<file path="src/rtl/rr_arbiter_param.sv">
// rr_arbiter_param: N-way round-robin arbiter with registered, held one-hot grants.
// Optional max-hold preemption is built when RRA_MAX_HOLD_EN is defined.

module rra_lane #(
  parameter int IDX = 0,
  parameter int IDW = 2
) (
  input  logic           req,
  input  logic           excl,
  input  logic [IDW-1:0] ptr,
  output logic           elig,
  output logic           hi
);
  localparam logic [IDW-1:0] IDX_V = IDW'(IDX);

  assign elig = req & ~excl;
  // Lanes at or above the pointer form the first search pass; the rest wrap.
  assign hi   = elig & (IDX_V >= ptr);
endmodule

module rr_arbiter_param #(
  parameter int N        = 4,
  parameter int MAX_HOLD = 8
) (
  input  logic                 clk,
  input  logic                 rst_n,
  input  logic [N-1:0]         req,
  output logic [N-1:0]         gnt,
  output logic                 gnt_valid,
  output logic [$clog2(N)-1:0] gnt_id,
  output logic                 preempt
);
  localparam int IDW = $clog2(N);
  localparam logic [N-1:0] ONE = N'(1);

  if (N < 2 || N > 32) begin : g_bad_n
    $error("rr_arbiter_param: N must be in 2..32");
  end
  if (MAX_HOLD < 1) begin : g_bad_hold
    $error("rr_arbiter_param: MAX_HOLD must be >= 1");
  end

  typedef enum logic {IDLE, BUSY} state_t;
  state_t state;

  logic [IDW-1:0] ptr, ptr_inc, arb_ptr, win;
  logic [N-1:0]   elig_v, hi_v, win_oh;
  logic           found, owner_req, force_rel, revoke;

  function automatic logic [IDW-1:0] lsb_idx(input logic [N-1:0] v);
    lsb_idx = '0;
    for (int i = N - 1; i >= 0; i--)
      if (v[i]) lsb_idx = IDW'(i);
  endfunction

  // Wrap at N so non-power-of-two sizes never point at a missing requester.
  assign ptr_inc = (gnt_id == IDW'(N - 1)) ? '0 : gnt_id + 1'b1;
  assign arb_ptr = (state == BUSY) ? ptr_inc : ptr;

  for (genvar i = 0; i < N; i++) begin : g_lane
    rra_lane #(.IDX(i), .IDW(IDW)) u_lane (
      .req  (req[i]),
      .excl (gnt[i]),
      .ptr  (arb_ptr),
      .elig (elig_v[i]),
      .hi   (hi_v[i])
    );
  end

  assign found     = |elig_v;
  assign win       = (|hi_v) ? lsb_idx(hi_v) : lsb_idx(elig_v);
  assign win_oh    = ONE << win;
  assign owner_req = |(req & gnt);

`ifdef RRA_MAX_HOLD_EN
  localparam int HCW = $clog2(MAX_HOLD + 1);
  localparam logic [HCW-1:0] HOLD_LAST = HCW'(MAX_HOLD - 1);
  logic [HCW-1:0] hold_cnt;

  assign force_rel = (hold_cnt == HOLD_LAST) && (|(req & ~gnt));
`else
  assign force_rel = 1'b0;
`endif

  assign revoke = (state == BUSY) && owner_req && force_rel;

  always_ff @(posedge clk or negedge rst_n) begin
    if (!rst_n) begin
      state     <= IDLE;
      gnt       <= '0;
      gnt_valid <= 1'b0;
      gnt_id    <= '0;
      preempt   <= 1'b0;
      ptr       <= '0;
`ifdef RRA_MAX_HOLD_EN
      hold_cnt  <= '0;
`endif
    end else begin
      preempt <= 1'b0;
      case (state)
        IDLE: begin
          if (found) begin
            gnt       <= win_oh;
            gnt_valid <= 1'b1;
            gnt_id    <= win;
            state     <= BUSY;
`ifdef RRA_MAX_HOLD_EN
            hold_cnt  <= '0;
`endif
          end
        end
        BUSY: begin
          if (!owner_req || revoke) begin
            ptr     <= ptr_inc;
            preempt <= revoke;
            if (found) begin
              gnt    <= win_oh;
              gnt_id <= win;
`ifdef RRA_MAX_HOLD_EN
              hold_cnt <= '0;
`endif
            end else begin
              gnt       <= '0;
              gnt_valid <= 1'b0;
              state     <= IDLE;
            end
          end
`ifdef RRA_MAX_HOLD_EN
          // Saturate so a lone owner can keep the grant indefinitely.
          else if (hold_cnt != HOLD_LAST) begin
            hold_cnt <= hold_cnt + 1'b1;
          end
`endif
        end
        default: state <= IDLE;
      endcase
    end
  end
endmodule

</file>
<file path="config.mk">
export PLATFORM = asap7
export DESIGN_NAME = rr_arbiter_param
export DESIGN_NICKNAME = d
export VERILOG_FILES = /design/src/rtl/rr_arbiter_param.sv
export SDC_FILE = /design/constraint.sdc
export NUM_CORES = 1
export LEC_CHECK = 0
export ABC_AREA = 1
export BUFFER_PORTS_ARGS = -buffer_cell BUFx2_ASAP7_75t_R
export CORE_MARGIN = 1.5
export CORE_UTILIZATION = 38
export CORNER = TC
export CTS_BUF_LIST = BUFx2_ASAP7_75t_R
export DETAILED_ROUTE_END_ITERATION = 10
export MAX_ROUTING_LAYER = M5
export PLACE_DENSITY_LB_ADDON = 0.15
export REMOVE_ABC_BUFFERS = 1
export SKIP_CTS_REPAIR_TIMING = 1
export SLEW_MARGIN = 20
export SYNTH_ARGS = -nofsm -noshare
export SYNTH_HDL_FRONTEND = slang
export SYNTH_SLANG_ARGS = --single-unit
</file>
<file path="constraint.sdc">
# times in ps, capacitances in fF
create_clock -name clk -period 392 [get_ports clk]
set_clock_uncertainty 5 [all_clocks]
set_input_delay 78.4 -clock clk [delete_from_list [all_inputs] [get_ports clk]]
set_output_delay 78.4 -clock clk [all_outputs]
set_load 2 [all_outputs]
</file>
<file path="asap7_excerpts/config.mk">
# Some lines of asap7/config.mk
# The design's config.mk overrides what is set with ?=.
export DONT_USE_CELLS          = *x1p*_ASAP7* *xp*_ASAP7*
export DONT_USE_CELLS          += SDF* ICG*
export IO_PLACER_H             ?= M4
export IO_PLACER_V             ?= M5
export MIN_ROUTING_LAYER       ?= M2
export MIN_CLK_ROUTING_LAYER   ?= M4
export MAX_ROUTING_LAYER       ?= M7
</file>
<file path="asap7_excerpts/tech.lef">
# Some lines of asap7/lef/asap7_tech_1x_201209.lef
LAYER M2
  TYPE ROUTING ;
  DIRECTION HORIZONTAL ;
  WIDTH 0.018 ;
  PITCH 0.045 0.036 ;
END M2
LAYER M3
  TYPE ROUTING ;
  DIRECTION VERTICAL ;
  PITCH 0.036 ;
  WIDTH 0.018 ;
END M3
LAYER M4
  TYPE ROUTING ;
  DIRECTION HORIZONTAL ;
  PITCH 0.048 ;
  WIDTH 0.024 ;
END M4
LAYER M5
  TYPE ROUTING ;
  DIRECTION VERTICAL ;
  PITCH 0.048 ;
  WIDTH 0.024 ;
END M5
LAYER M6
  TYPE ROUTING ;
  DIRECTION HORIZONTAL ;
  PITCH 0.064 ;
  WIDTH 0.032 ;
END M6
LAYER M7
  TYPE ROUTING ;
  DIRECTION VERTICAL ;
  PITCH 0.064 ;
  WIDTH 0.032 ;
  TYPE ROUTING ;
  DIRECTION VERTICAL ;
END M7
# Some lines of asap7/lef/asap7sc7p5t_28_R_1x_220121a.lef
SITE asap7sc7p5t
  CLASS CORE ;
  SIZE 0.054 BY 0.270 ;
END asap7sc7p5t
</file>
<file path="asap7_excerpts/setRC.tcl">
# Some lines of asap7/setRC.tcl
# Resistance in kohm and capacitance in fF, per um of wire. Final timing uses extracted values instead.
set_layer_rc -layer M2 -resistance 4.62311E-02 -capacitance 1.84542E-01
set_layer_rc -layer M3 -resistance 3.63251E-02 -capacitance 1.53955E-01
set_layer_rc -layer M4 -resistance 2.03083E-02 -capacitance 1.89434E-01
set_layer_rc -layer M5 -resistance 1.93005E-02 -capacitance 1.71593E-01
set_layer_rc -layer M6 -resistance 1.18619E-02 -capacitance 1.76146E-01
set_layer_rc -layer M7 -resistance 1.25311E-02 -capacitance 1.47030E-01
set_wire_rc -signal -resistance 3.23151E-02 -capacitance 1.73323E-01
set_wire_rc -clock -resistance 5.13971E-02 -capacitance 1.44549E-01
</file>
<file path="asap7_excerpts/cells.lib">
/* Parts of the Liberty data used for synthesis and timing (excerpt, values as in the source).
   Cells: for some kinds of gate, the type with the most instances after synthesis (run 1). Some
   cells of the worst setup path after layout (run 1) are included. Some of that path's arcs have
   their delay table, with only the index points near the path's slews and loads. All files have the
   units and conditions of the first. Everything else is left out. */
/* asap7/lib/NLDM/asap7sc7p5t_INVBUF_RVT_TT_nldm_220122.lib.gz */
library (asap7sc7p5t_INVBUF_RVT_TT_nldm_211120) {
  delay_model : table_lookup;
  capacitive_load_unit (1,ff);
  leakage_power_unit : "1pW";
  time_unit : "1ps";
  voltage_unit : "1V";
  nom_temperature : 25;
  nom_voltage : 0.7;
  operating_conditions (PVT_0P7V_25C) {
    process : 1;
    temperature : 25;
    voltage : 0.7;
  }
  lu_table_template (delay_template_7x7_x1) {
    variable_1 : input_net_transition;
    variable_2 : total_output_net_capacitance;
  }
  cell (BUFx2_ASAP7_75t_R) {
    area : 0.0729;
    pin (Y) {
      direction : output;
      function : "A";
      max_capacitance : 92.16;
      timing () {
        related_pin : "A";
        timing_sense : positive_unate;
        timing_type : combinational;
        cell_rise (delay_template_7x7_x1) {
          index_1 ("10, 20, 40");
          index_2 ("1.44, 2.88");
          values ( \
            "18.9382, 22.2233", \
            "22.2077, 25.515", \
            "27.6291, 31.04" \
          );
        }
      }
    }
    pin (A) {
      direction : input;
      capacitance : 0.534279;
    }
  }
  cell (INVx1_ASAP7_75t_R) {
    area : 0.04374;
    leakage_power () {
      value : 51.1588;
    }
    pin (Y) {
      direction : output;
      function : "!A";
      max_capacitance : 46.08;
    }
    pin (A) {
      direction : input;
      capacitance : 0.619928;
    }
  }
  cell (INVx2_ASAP7_75t_R) {
    area : 0.05832;
    pin (Y) {
      direction : output;
      function : "!A";
      max_capacitance : 92.16;
      timing () {
        related_pin : "A";
        timing_sense : negative_unate;
        timing_type : combinational;
        cell_rise (delay_template_7x7_x1) {
          index_1 ("40, 80");
          index_2 ("1.44, 2.88, 5.76");
          values ( \
            "14.8689, 20.0835, 27.8112", \
            "20.0249, 27.2426, 38.1003" \
          );
        }
      }
    }
    pin (A) {
      direction : input;
      capacitance : 1.19281;
    }
  }
}
/* asap7/lib/NLDM/asap7sc7p5t_OA_RVT_TT_nldm_211120.lib.gz */
library (asap7sc7p5t_OA_RVT_TT_nldm_211120) {
  cell (OAI21x1_ASAP7_75t_R) {
    area : 0.11664;
    leakage_power () {
      value : 140.085;
    }
    pin (Y) {
      direction : output;
      function : "(!A1 * !A2) + (!B)";
      max_capacitance : 46.08;
    }
    pin (A1) {
      direction : input;
      capacitance : 1.1124;
    }
    pin (A2) {
      direction : input;
      capacitance : 0.952497;
    }
    pin (B) {
      direction : input;
      capacitance : 1.25069;
    }
  }
}
/* asap7/lib/NLDM/asap7sc7p5t_SEQ_RVT_TT_nldm_220123.lib */
library (asap7sc7p5t_SEQ_RVT_TT_nldm_220123) {
  lu_table_template (delay_template_7x7) {
    variable_1 : input_net_transition;
    variable_2 : total_output_net_capacitance;
  }
  cell (DFFASRHQNx1_ASAP7_75t_R) {
    area : 0.37908;
    leakage_power () {
      value : 288.555;
    }
    pin (QN) {
      direction : output;
      function : "IQN";
      max_capacitance : 46.08;
      timing () {
        related_pin : "CLK";
        timing_sense : non_unate;
        timing_type : rising_edge;
        cell_fall (delay_template_7x7) {
          index_1 ("20, 40");
          index_2 ("5.76, 11.52");
          values ( \
            "85.7377, 107.359", \
            "91.4094, 113.046" \
          );
        }
      }
    }
    pin (CLK) {
      direction : input;
      capacitance : 0.462899;
    }
    pin (D) {
      direction : input;
      capacitance : 0.561679;
    }
    pin (RESETN) {
      direction : input;
      capacitance : 0.73979;
    }
    pin (SETN) {
      direction : input;
      capacitance : 1.07945;
    }
    ff (IQN,IQNN) {
      clear : "!SETN";
      clocked_on : "CLK";
      next_state : "!D";
      preset : "!RESETN";
    }
  }
}
</file>
; ---- Word level (Yosys, flattened, before mapping)
; Cells that the tools add are included.
[totals]
wordCells = 58
reg_bits = 10
memories = 0
mem_bits_ro = 0
ram_bits = 0
output_inout_bits = 8
latch_bits = 0
inputBits = 6
[op_classes]
n_bitwise = 14
n_reduce_logical = 6
n_eq_ne = 4
addsub = 1
n_mux = 24
n_shift = 1
n_mul = 0
n_div = 0
magnitude_cmp = 3
[ops]
columns = operator, n
row1 = 2-to-1 mux 2 bit, 12
row2 = 2-to-1 mux 4 bit, 3
row3 = OR reduction 4 bit, 3
row4 = one-hot mux 4 bit (2 select lines), 1
row5 = AND 1 bit, 7
row6 = "!= test 2 bit, second input constant", 3
row7 = NOT 1 bit, 6
row8 = 2-to-1 mux 1 bit, 5
row9 = AND 4 bit, 1
row10 = ">= comparator 1 x 2 -> 1 bit, first input constant", 2
row11 = one-hot mux 1 bit (2 select lines), 2
row12 = one-hot mux 2 bit (2 select lines), 1
row13 = AND reduction 2 bit, 2
row14 = "left shift 1 x 2 -> 4 bit, first input constant", 1
row15 = AND reduction 3 bit, 1
row16 = "adder 2 x 1 -> 2 bit, second input constant", 1
row17 = "equality test 2 bit, second input constant", 1
row18 = ">= comparator 2 bit, first input constant", 1

; ---- Depth between registers and ports, before layout
; Gate-level depths: netlist (run 1).
[depth]
depth_word = 13
ltp_mapped = 8
ltp_nobuf = 8

; ---- Hierarchy
; A second synthesis (run 1) with hierarchy kept.
[hier_totals]
cells_unflattened = 117
hier_area_um2 = 14.143
[modules_own_cells]
columns = mod, area_each_um2, cells_per_inst, n_inst
row1 = rr_arbiter_param, 12.276, 99, 1
row2 = rra_lane at g_lane[0].u_lane, 0.583, 7, 1
row3 = rra_lane at g_lane[1].u_lane, 0.510, 3, 1
row4 = rra_lane at g_lane[2].u_lane, 0.496, 5, 1
row5 = rra_lane at g_lane[3].u_lane, 0.277, 3, 1

; ---- Worst setup path before layout (run 1)
; Ideal clock, no wire load.
[synth_path]
kind = register to register
start = register gnt[1]
end = register gnt[3]
path_buffers = 0
path_stages_with_launch = 9
required_time_ps = 361.1
synth_period_minus_slack_ps = 231.5
arrival_time_ps = 200.6
setup_ps = 25.9
path_slack_ps = 160.5
path_cell_list = DFFASRHQNx1 -> NAND2x2 -> AND2x2 -> INVx1 -> OAI21x1 -> INVx1 -> AOI21x1 -> NAND2x2 -> OAI21x1
[synth_between]
elab_chain_len = 10
word_cells_on_any_way = 20
classes_between = 2 x eq/ne / 1 x shift / 9 x mux / 4 x bitwise / 4 x reduce/logical
[synth_lines]
columns = item, line_no
row1 = "start, declared", 28  ; output logic [N-1:0] gnt,
row2 = "start signal, assigned", 103  ; gnt <= win_oh;
row3 = "start signal, assigned", 117  ; gnt <= win_oh;
row4 = NOT 1 bit, 16  ; assign elig = req & ~excl;
row5 = AND 1 bit, 16
row6 = AND 1 bit, 18  ; assign hi = elig & (IDX_V >= ptr);
row7 = 2-to-1 mux 2 bit (2 in series), 53  ; if (v[i]) lsb_idx = IDW'(i);
row8 = 2-to-1 mux 2 bit, 71  ; assign win = (|hi_v) ? lsb_idx(hi_v) : lsb_idx(elig_v);
row9 = left shift 1 x 2 -> 4 bit, 72  ; assign win_oh = ONE << win;
row10 = 2-to-1 mux 4 bit, 116  ; if (found) begin
row11 = 2-to-1 mux 4 bit, 113  ; if (!owner_req || revoke) begin
row12 = one-hot mux 4 bit (2 select lines), 100  ; case (state)
; Parallel ways exist; a longest one is shown, timed or not. The select of a mux whose other input is x is not followed.
; A chain may end at the register's enable or synchronous reset.

; ---- Worst setup path in the final report (run 1)
[layout_path]
start = register gnt_id[0]
end = output gnt_id[0]
[layout_lines]
columns = item, line_no
row1 = "start, declared", 30  ; output logic [$clog2(N)-1:0] gnt_id,
row2 = "start signal, assigned", 105  ; gnt_id <= win;
row3 = "start signal, assigned", 118  ; gnt_id <= win;
; No word-level cell between the ends.

; ---- The excerpt's cells in the synthesized netlist (run 1)
[synth_cell_usage]
columns = lib_cell, n, total_area_um2
row1 = INVx1, 15, 0.656
row2 = OAI21x1, 12, 1.400
row3 = DFFASRHQNx1, 10, 3.791
row4 = BUFx2, 5, 0.364
row5 = INVx2, 3, 0.175
row6 = other types (19), 54, 5.847
row7 = total, 99, 12.233

; ---- Worst setup path after layout (run 1), arc by arc
; Extracted parasitics: loads include the wires, and delays are computed at the effective capacitance, not at the whole load.
[layout_launch]
kind = register to output
launch_clk_at_ps = 39.9
[layout_arcs]
columns = lib_cell, arc, edge_in_out, input_wire_delay_ps, in_slew_ps, fanout, output_load_fF, cell_delay_ps, t_out_ps
row1 = DFFASRHQNx1, CLK->QN, rise->fall, 0.0, 20.3, 7, 8.27, 95.0, 134.9
row2 = INVx2, A->Y, fall->rise, 0.4, 75.5, 3, 2.76, 25.8, 161.0
row3 = BUFx2, A->Y, rise->rise, 0.1, 30.2, 1, 2.19, 26.6, 187.8
[layout_capture]
arrival_time_ps = 188.0
required_time_ps = 308.6
path_slack_ps = 120.6

==> impl_metrics.csv, run 1 <==
group,metric,value,unit
final_layout,num_antenna_cells,0,
placed_design,io_buffers,12,
sta,drv_slew,0,
route,drc,0,
final_layout,regArea,3.79,µm²
floorplanning,num_io_pins,14,
sta,rsz0062_at_grt,"false",
route,drt-initial-drc-count,19,
synth,postSynthCellCount,99,
sta,tns,0,ps
sta,slew_headroom,72.1,%
placed_design,gp_congestion,0.508,
critical_path,crit_type,"flip-flop to output pin",
flow_run,cap_violations,0,
final_layout,final_nets,122,
synth,synth_comb_area_leader,"compound AO/OA/AOI/OAI gates",
floorplanning,die_h,8.67,µm
min_path,hp-class,"input port to async pin",
synth,yosys.area_share.simple,24.9,%
route,drt-pass1-iter-count,2,
route,wl_m4,15,µm
floorplanning,chipWidth,8.67,µm
cts,clkSinkCount,10,
critical_path,cp-startpoint,"gnt_id[0]",
route,drt-total-wl,203,µm
grt,grt_overflow_total,0,
floorplanning,num_rows,20,
synth,synth-adder-area-share,0,%
final_layout,drive_above_1_share,29.6,%
sta,finalCritPeriodShare,69.2,%
floorplanning,core_region_area,30.3,µm²
final_layout,synthToLayoutAreaGrowth,14.4,%
route,wl_m2,75,µm
cts,clk_pin_slew,21,ps
critical_path,cp-start-kind,"flip-flop",
synth,syn_area,12.2,µm²
synth,ys_types,24,
placed_design,dp_hpwl,183,µm
placed_design,place_area,13.7,µm²
status,status,"completed",
cts,cts_tree,"done",
pwr,p_leak,12.9,nW
cts,clockBufferDepth,2,
sta,tightest_slew,89.2,ps
critical_path,reg2reg_to,"gnt[0]",
synth,avgSynthCellArea,0.124,µm²
sta,setup_viol,0,
pwr,p_per_area,3310,mW/mm²
sta,hold_viol_final,0,
cts,cts-root-buf,"BUFx2",
critical_path,cp-endpoint,"gnt_id[0]",
cts,h-tree-depth,1,
critical_path,cp_slowest_cell,"DFFASRHQNx1",
grt,grt_pass1_vias,784,
critical_path,cp.required,309,ps
pwr,irDropWorstVdd,1.19,mV
route,vias,791,
synth,seq_area_frac_synth,31.0,%
sta,setup_ws,121,ps
critical_path,reg2reg_depth,5,
route,vias_per_cell,5.10,
critical_path,critPathMaxFanout,7,
route,antenna_left,0,
critical_path,path_cells,"INVx2, BUFx2",
critical_path,cp.arrival,188,ps
cts,cts_inserted_buffers,3,
floorplanning,start_util,40.3,%
final_layout,stdcell_area,14.0,µm²
critical_path,r2r_setup_slack,135,ps
grt,grt_max_degree,11,
synth,synth_warnings,1,
synth,synth_compound_area_share,26.7,%
final_layout,n_fill_cell,158,
critical_path,endpoint_kind,"output pin",
sta,fmax,3680,MHz
cts,clk_latency,40,ps
synth,synth_xor_area_share,1.43,%
floorplanning,die_area,75.2,µm²
placed_design,pre_cts_ws,123,ps
sta,hold_slack,27.5,ps
final_layout,multi_input_area,6.49,µm²
grt,grt_usage,4.79,%
synth,ys_ff_latch,10,
final_layout,post-route-util,46.2,%
route,wl_per_cell,1.31,µm
grt,grt_pass1_wl,355,µm
route,dr_wl_m3,95,µm
critical_path,reg2reg_from,"gnt_id[0]",
critical_path,max_stage_delay,95,ps
sta,period_minus_slack,271,ps
final cells by class:
cell class,instances,area share (%)
multi-input combinational,59,46.4
sequential,10,27.1
tap,40,8.33
inverter,19,6.56
timing repair buffer,12,6.25
tie,11,3.44
clock buffer,3,1.56
clock inverter,1,0.417
cell families after synthesis:
family / after synthesis
flops: 10
simple gates: 30
buf+inv: 28
compound gates: 28
xor+xnor: 1
other cells: 2
per-layer routing:
metal	up-vias	global-route usage, %	share of wire [%]
M7	-	-	0
M6	0	-	0
M5	0	2.60	8.4
M4	16	1.17	7.4
M3	35	6.66	47
M2	416	7.75	37
M1	324	-	-
layout by cell type, fill, tap and decap left out, types with 4 or more instances in the layout:
master | synthesis | routed
DFFASRHQNx1 | 10 | 10
NOR2x1 | 4 | 4
AND2x2 | 4 | 4
INVx1 | 15 | 15
BUFx2 | 5 | 15
OR3x1 | 4 | 4
OAI21x1 | 12 | 12
INVx2 | 3 | 4
AOI21x1 | 7 | 7
TIEHIx1 | 1 | 10
NAND2x1 | 9 | 9
AOI22x1 | 4 | 4
cell usage after synthesis:
master,n,area [µm²]
NAND2x2,2,0.292
AOI21x1,7,0.816
INVx1,15,0.656
AND3x1,1,0.0875
AND2x4,2,0.292
NAND2x1,9,0.787
NOR2x2,3,0.437
OAI21x1,12,1.40
AND3x2,1,0.102
AOI22x1,4,0.583
XOR2x1,1,0.175
AO21x1,3,0.262
BUFx6f,4,0.583
TIEHIx1,1,0.0437
BUFx2,5,0.365
AO21x2,1,0.102
OR3x1,4,0.350
OA21x2,1,0.102
INVx4,1,0.0875
AND2x2,4,0.350
TIELOx1,1,0.0437
INVx2,3,0.175
NOR2x1,4,0.350
DFFASRHQNx1,10,3.79
worst max-delay path, delay by kind of cell, from the launching register on:
family / cells / cell delay [ps]
DFF: 1 / 95
buffers and inverters: 2 / 52
where the power goes:
part | internal (mW) | switching [mW] | total (mW)
registers | 0.0238 | 0 | 0.0238
logic | 0.000851 | 0.00224 | 0.00311
clock network | 0.00847 | 0.0110 | 0.0195
total | 0.0331 | 0.0133 | 0.0464
worst min-delay path by stage:
| stage | from | to | slack (ps) | cells after the start |
|---|---|---|---|---|
| final | rst_n | gnt[2] | 27 | 1 |
| after CTS | rst_n | gnt[2] | 27 | 1 |
| after global routing | rst_n | gnt[2] | 26 | 1 |
| after global placement | gnt_valid | gnt_valid | 56 | 1 |
| after floorplan | gnt_valid | gnt_valid | 52 | 1 |
| after detailed placement | gnt_valid | gnt_valid | 55 | 1 |
sequential cells by signal, summed over array words and instances (netlist names):
register	cells
gnt_valid	1
gnt	4
state	1
gnt_id	2
ptr	2
metrics by stage:
stage,power [mW],std cells
2_1_floorplan,0.0257,99
3_3_place_gp,0.0276,151
3_5_place_dp,0.0276,151
4_1_cts,0.0470,155
5_1_grt,0.0487,155
6_report,0.0464,155
Note: power is estimated with default switching activity, not from simulation.
==> run 2, diff against run 1 <==
==> constraint.sdc (replaced) <==
# times in ps, capacitances in fF
create_clock -name clk -period 261 [get_ports clk]
set_clock_uncertainty 5 [all_clocks]
set_input_delay 52.2 -clock clk [delete_from_list [all_inputs] [get_ports clk]]
set_output_delay 52.2 -clock clk [all_outputs]
set_load 2 [all_outputs]
==> run 2 against run 1 <==
Clock-buffer cell count unchanged; sequential power is 50% higher; via count rose by 1.8%; critical endpoint is now gnt[3]; highest routed layer unchanged.
==> impl_metrics.csv, run 2 (synthesized netlist as in run 1, its figures left out) <==
group,metric,value,unit
route,drt-total-wl,212,µm
cts,cts_inserted_buffers,3,
route,drt-initial-drc-count,3,
critical_path,critPathMaxFanout,7,
critical_path,cp.arrival,266,ps
floorplanning,num_io_pins,14,
cts,cts_tree,"done",
final_layout,layout_common_cells,"INVx1, BUFx2, OAI21x1, DFFASRHQNx1, TIEHIx1",
min_path,hp-class,"input port to async pin",
cts,clk_pin_slew,18,ps
sta,setup_viol,0,
sta,rsz0062_at_grt,"false",
sta,tightest_slew,85.2,ps
cts,cts-root-buf,"BUFx2",
floorplanning,num_rows,20,
final_layout,n_fill_cell,175,
pwr,p_per_area,4640,mW/mm²
cts,h-tree-depth,1,
floorplanning,die_area,75.2,µm²
sta,finalCritPeriodShare,96.1,%
placed_design,gp_congestion,0.519,
route,drc,0,
final_layout,stdcell_area,14.3,µm²
final_layout,fin_cells,158,
grt,grt_use_m2,8.08,%
sta,hold_viol_final,0,
grt,busiest_layer,"M2",
route,drt-pass1-iter-count,2,
route,dr_wl_m3,99,µm
grt,grt_use_m3,6.50,%
cts,clockBufferDepth,2,
flow_run,cap_violations,0,
floorplanning,chipWidth,8.67,µm
critical_path,cp-start-kind,"flip-flop",
route,vias_per_cell,5.09,
pwr,irDropWorstVdd,1.53,mV
cts,clk_latency,39,ps
sta,tns,0,ps
final_layout,post-route-util,47.3,%
critical_path,cp.required,276,ps
route,vias,805,
cts,clkSinkCount,10,
final_layout,largest_registers,"gnt x4, gnt_id x2, ptr x2",
route,wl_per_cell,1.34,µm
grt,grt_max_degree,11,
sta,drv_slew,0,
sta,slew_headroom,73.4,%
placed_design,dpl.cell_count,155,
final_layout,drive_above_1_share,31.4,%
grt,grt_overflow_total,0,
grt,grt_pass1_vias,798,
placed_design,place_area,14.1,µm²
grt,use_m4,1.01,%
final_layout,largest_register_ff_count,4,
critical_path,cp-startpoint,"gnt_id[0]",
floorplanning,core_region_area,30.3,µm²
sta,fmax,3990,MHz
placed_design,io_buffers,12,
route,antenna_left,0,
grt,grt_usage,4.73,%
final_layout,regMostFlops,"gnt",
grt,grt_pass1_wl,353,µm
sta,period_minus_slack,251,ps
final_layout,final_nets,126,
pwr,p_leak,13.9,nW
floorplanning,die_h,8.67,µm
critical_path,crit_type,"flip-flop to flip-flop",
final_layout,synthToLayoutAreaGrowth,17.3,%
critical_path,endpoint_kind,"flip-flop",
critical_path,reg2reg_from,"gnt_id[0]",
route,wl_m4,9,µm
final_layout,num_antenna_cells,0,
floorplanning,start_util,40.3,%
route,wl_m2,89,µm
status,status,"completed",
placed_design,dp_hpwl,185,µm
[run 2: path summary, 6_finish.rpt]
check	endpoint	slack [ps]	cells past startpoint
min reg2reg	gnt_valid	54	1
min	gnt[3]	4	1
max reg2reg	gnt[3]	10	6
max in group asynchronous	ptr[0]	231	1
min in group clk	state	53	4
max	gnt[3]	10	6
[run 2: per-stage QoR]
step	hold WS (ps)	worst slack, ps	power, mW
6_report	4.26	10.1	0.0666
4_1_cts	4.02	8.32	0.0673
5_1_grt	2.05	1.30	0.0695
2_1_floorplan	26.0	15.8	0.0385
3_3_place_gp	50.4	7.23	0.0414
3_5_place_dp	50.6	5.31	0.0414
[run 2: power breakdown]
part / total, mW / switching, mW / internal [mW]
logic: 0.00468 / 0.00339 / 0.00128
clock network: 0.0261 / 0.0143 / 0.0118
registers: 0.0358 / 0 / 0.0358
[run 2: cell type report]
cell class | count | area, µm² | area share (%)
multi-input cells | 59 | 6.49 | 45.2
tie cells | 11 | 0.481 | 3.35
well taps | 40 | 1.17 | 8.13
flip-flops and latches | 10 | 3.79 | 26.4
repair buffers | 16 | 1.28 | 8.94
inverters | 19 | 0.919 | 6.40
clock buffers | 3 | 0.219 | 1.52
[run 2: critical path, stage by stage, from the launching register on]
cell         delay [ps]
DFFASRHQNx1          93
XOR2x1               43
AOI21x1              23
OAI21x1              18
AOI21x1              20
NAND2x2              16
OAI21x1              15
[run 2: metal layers]
| metal | part of all wire [%] | vias to the layer above |
|---|---|---|
| M7 | 0 | - |
| M3 | 47 | 34 |
| M5 | 6.6 | 0 |
| M4 | 4.2 | 16 |
| M6 | 0 | 0 |
| M2 | 42 | 424 |
| M1 | - | 331 |
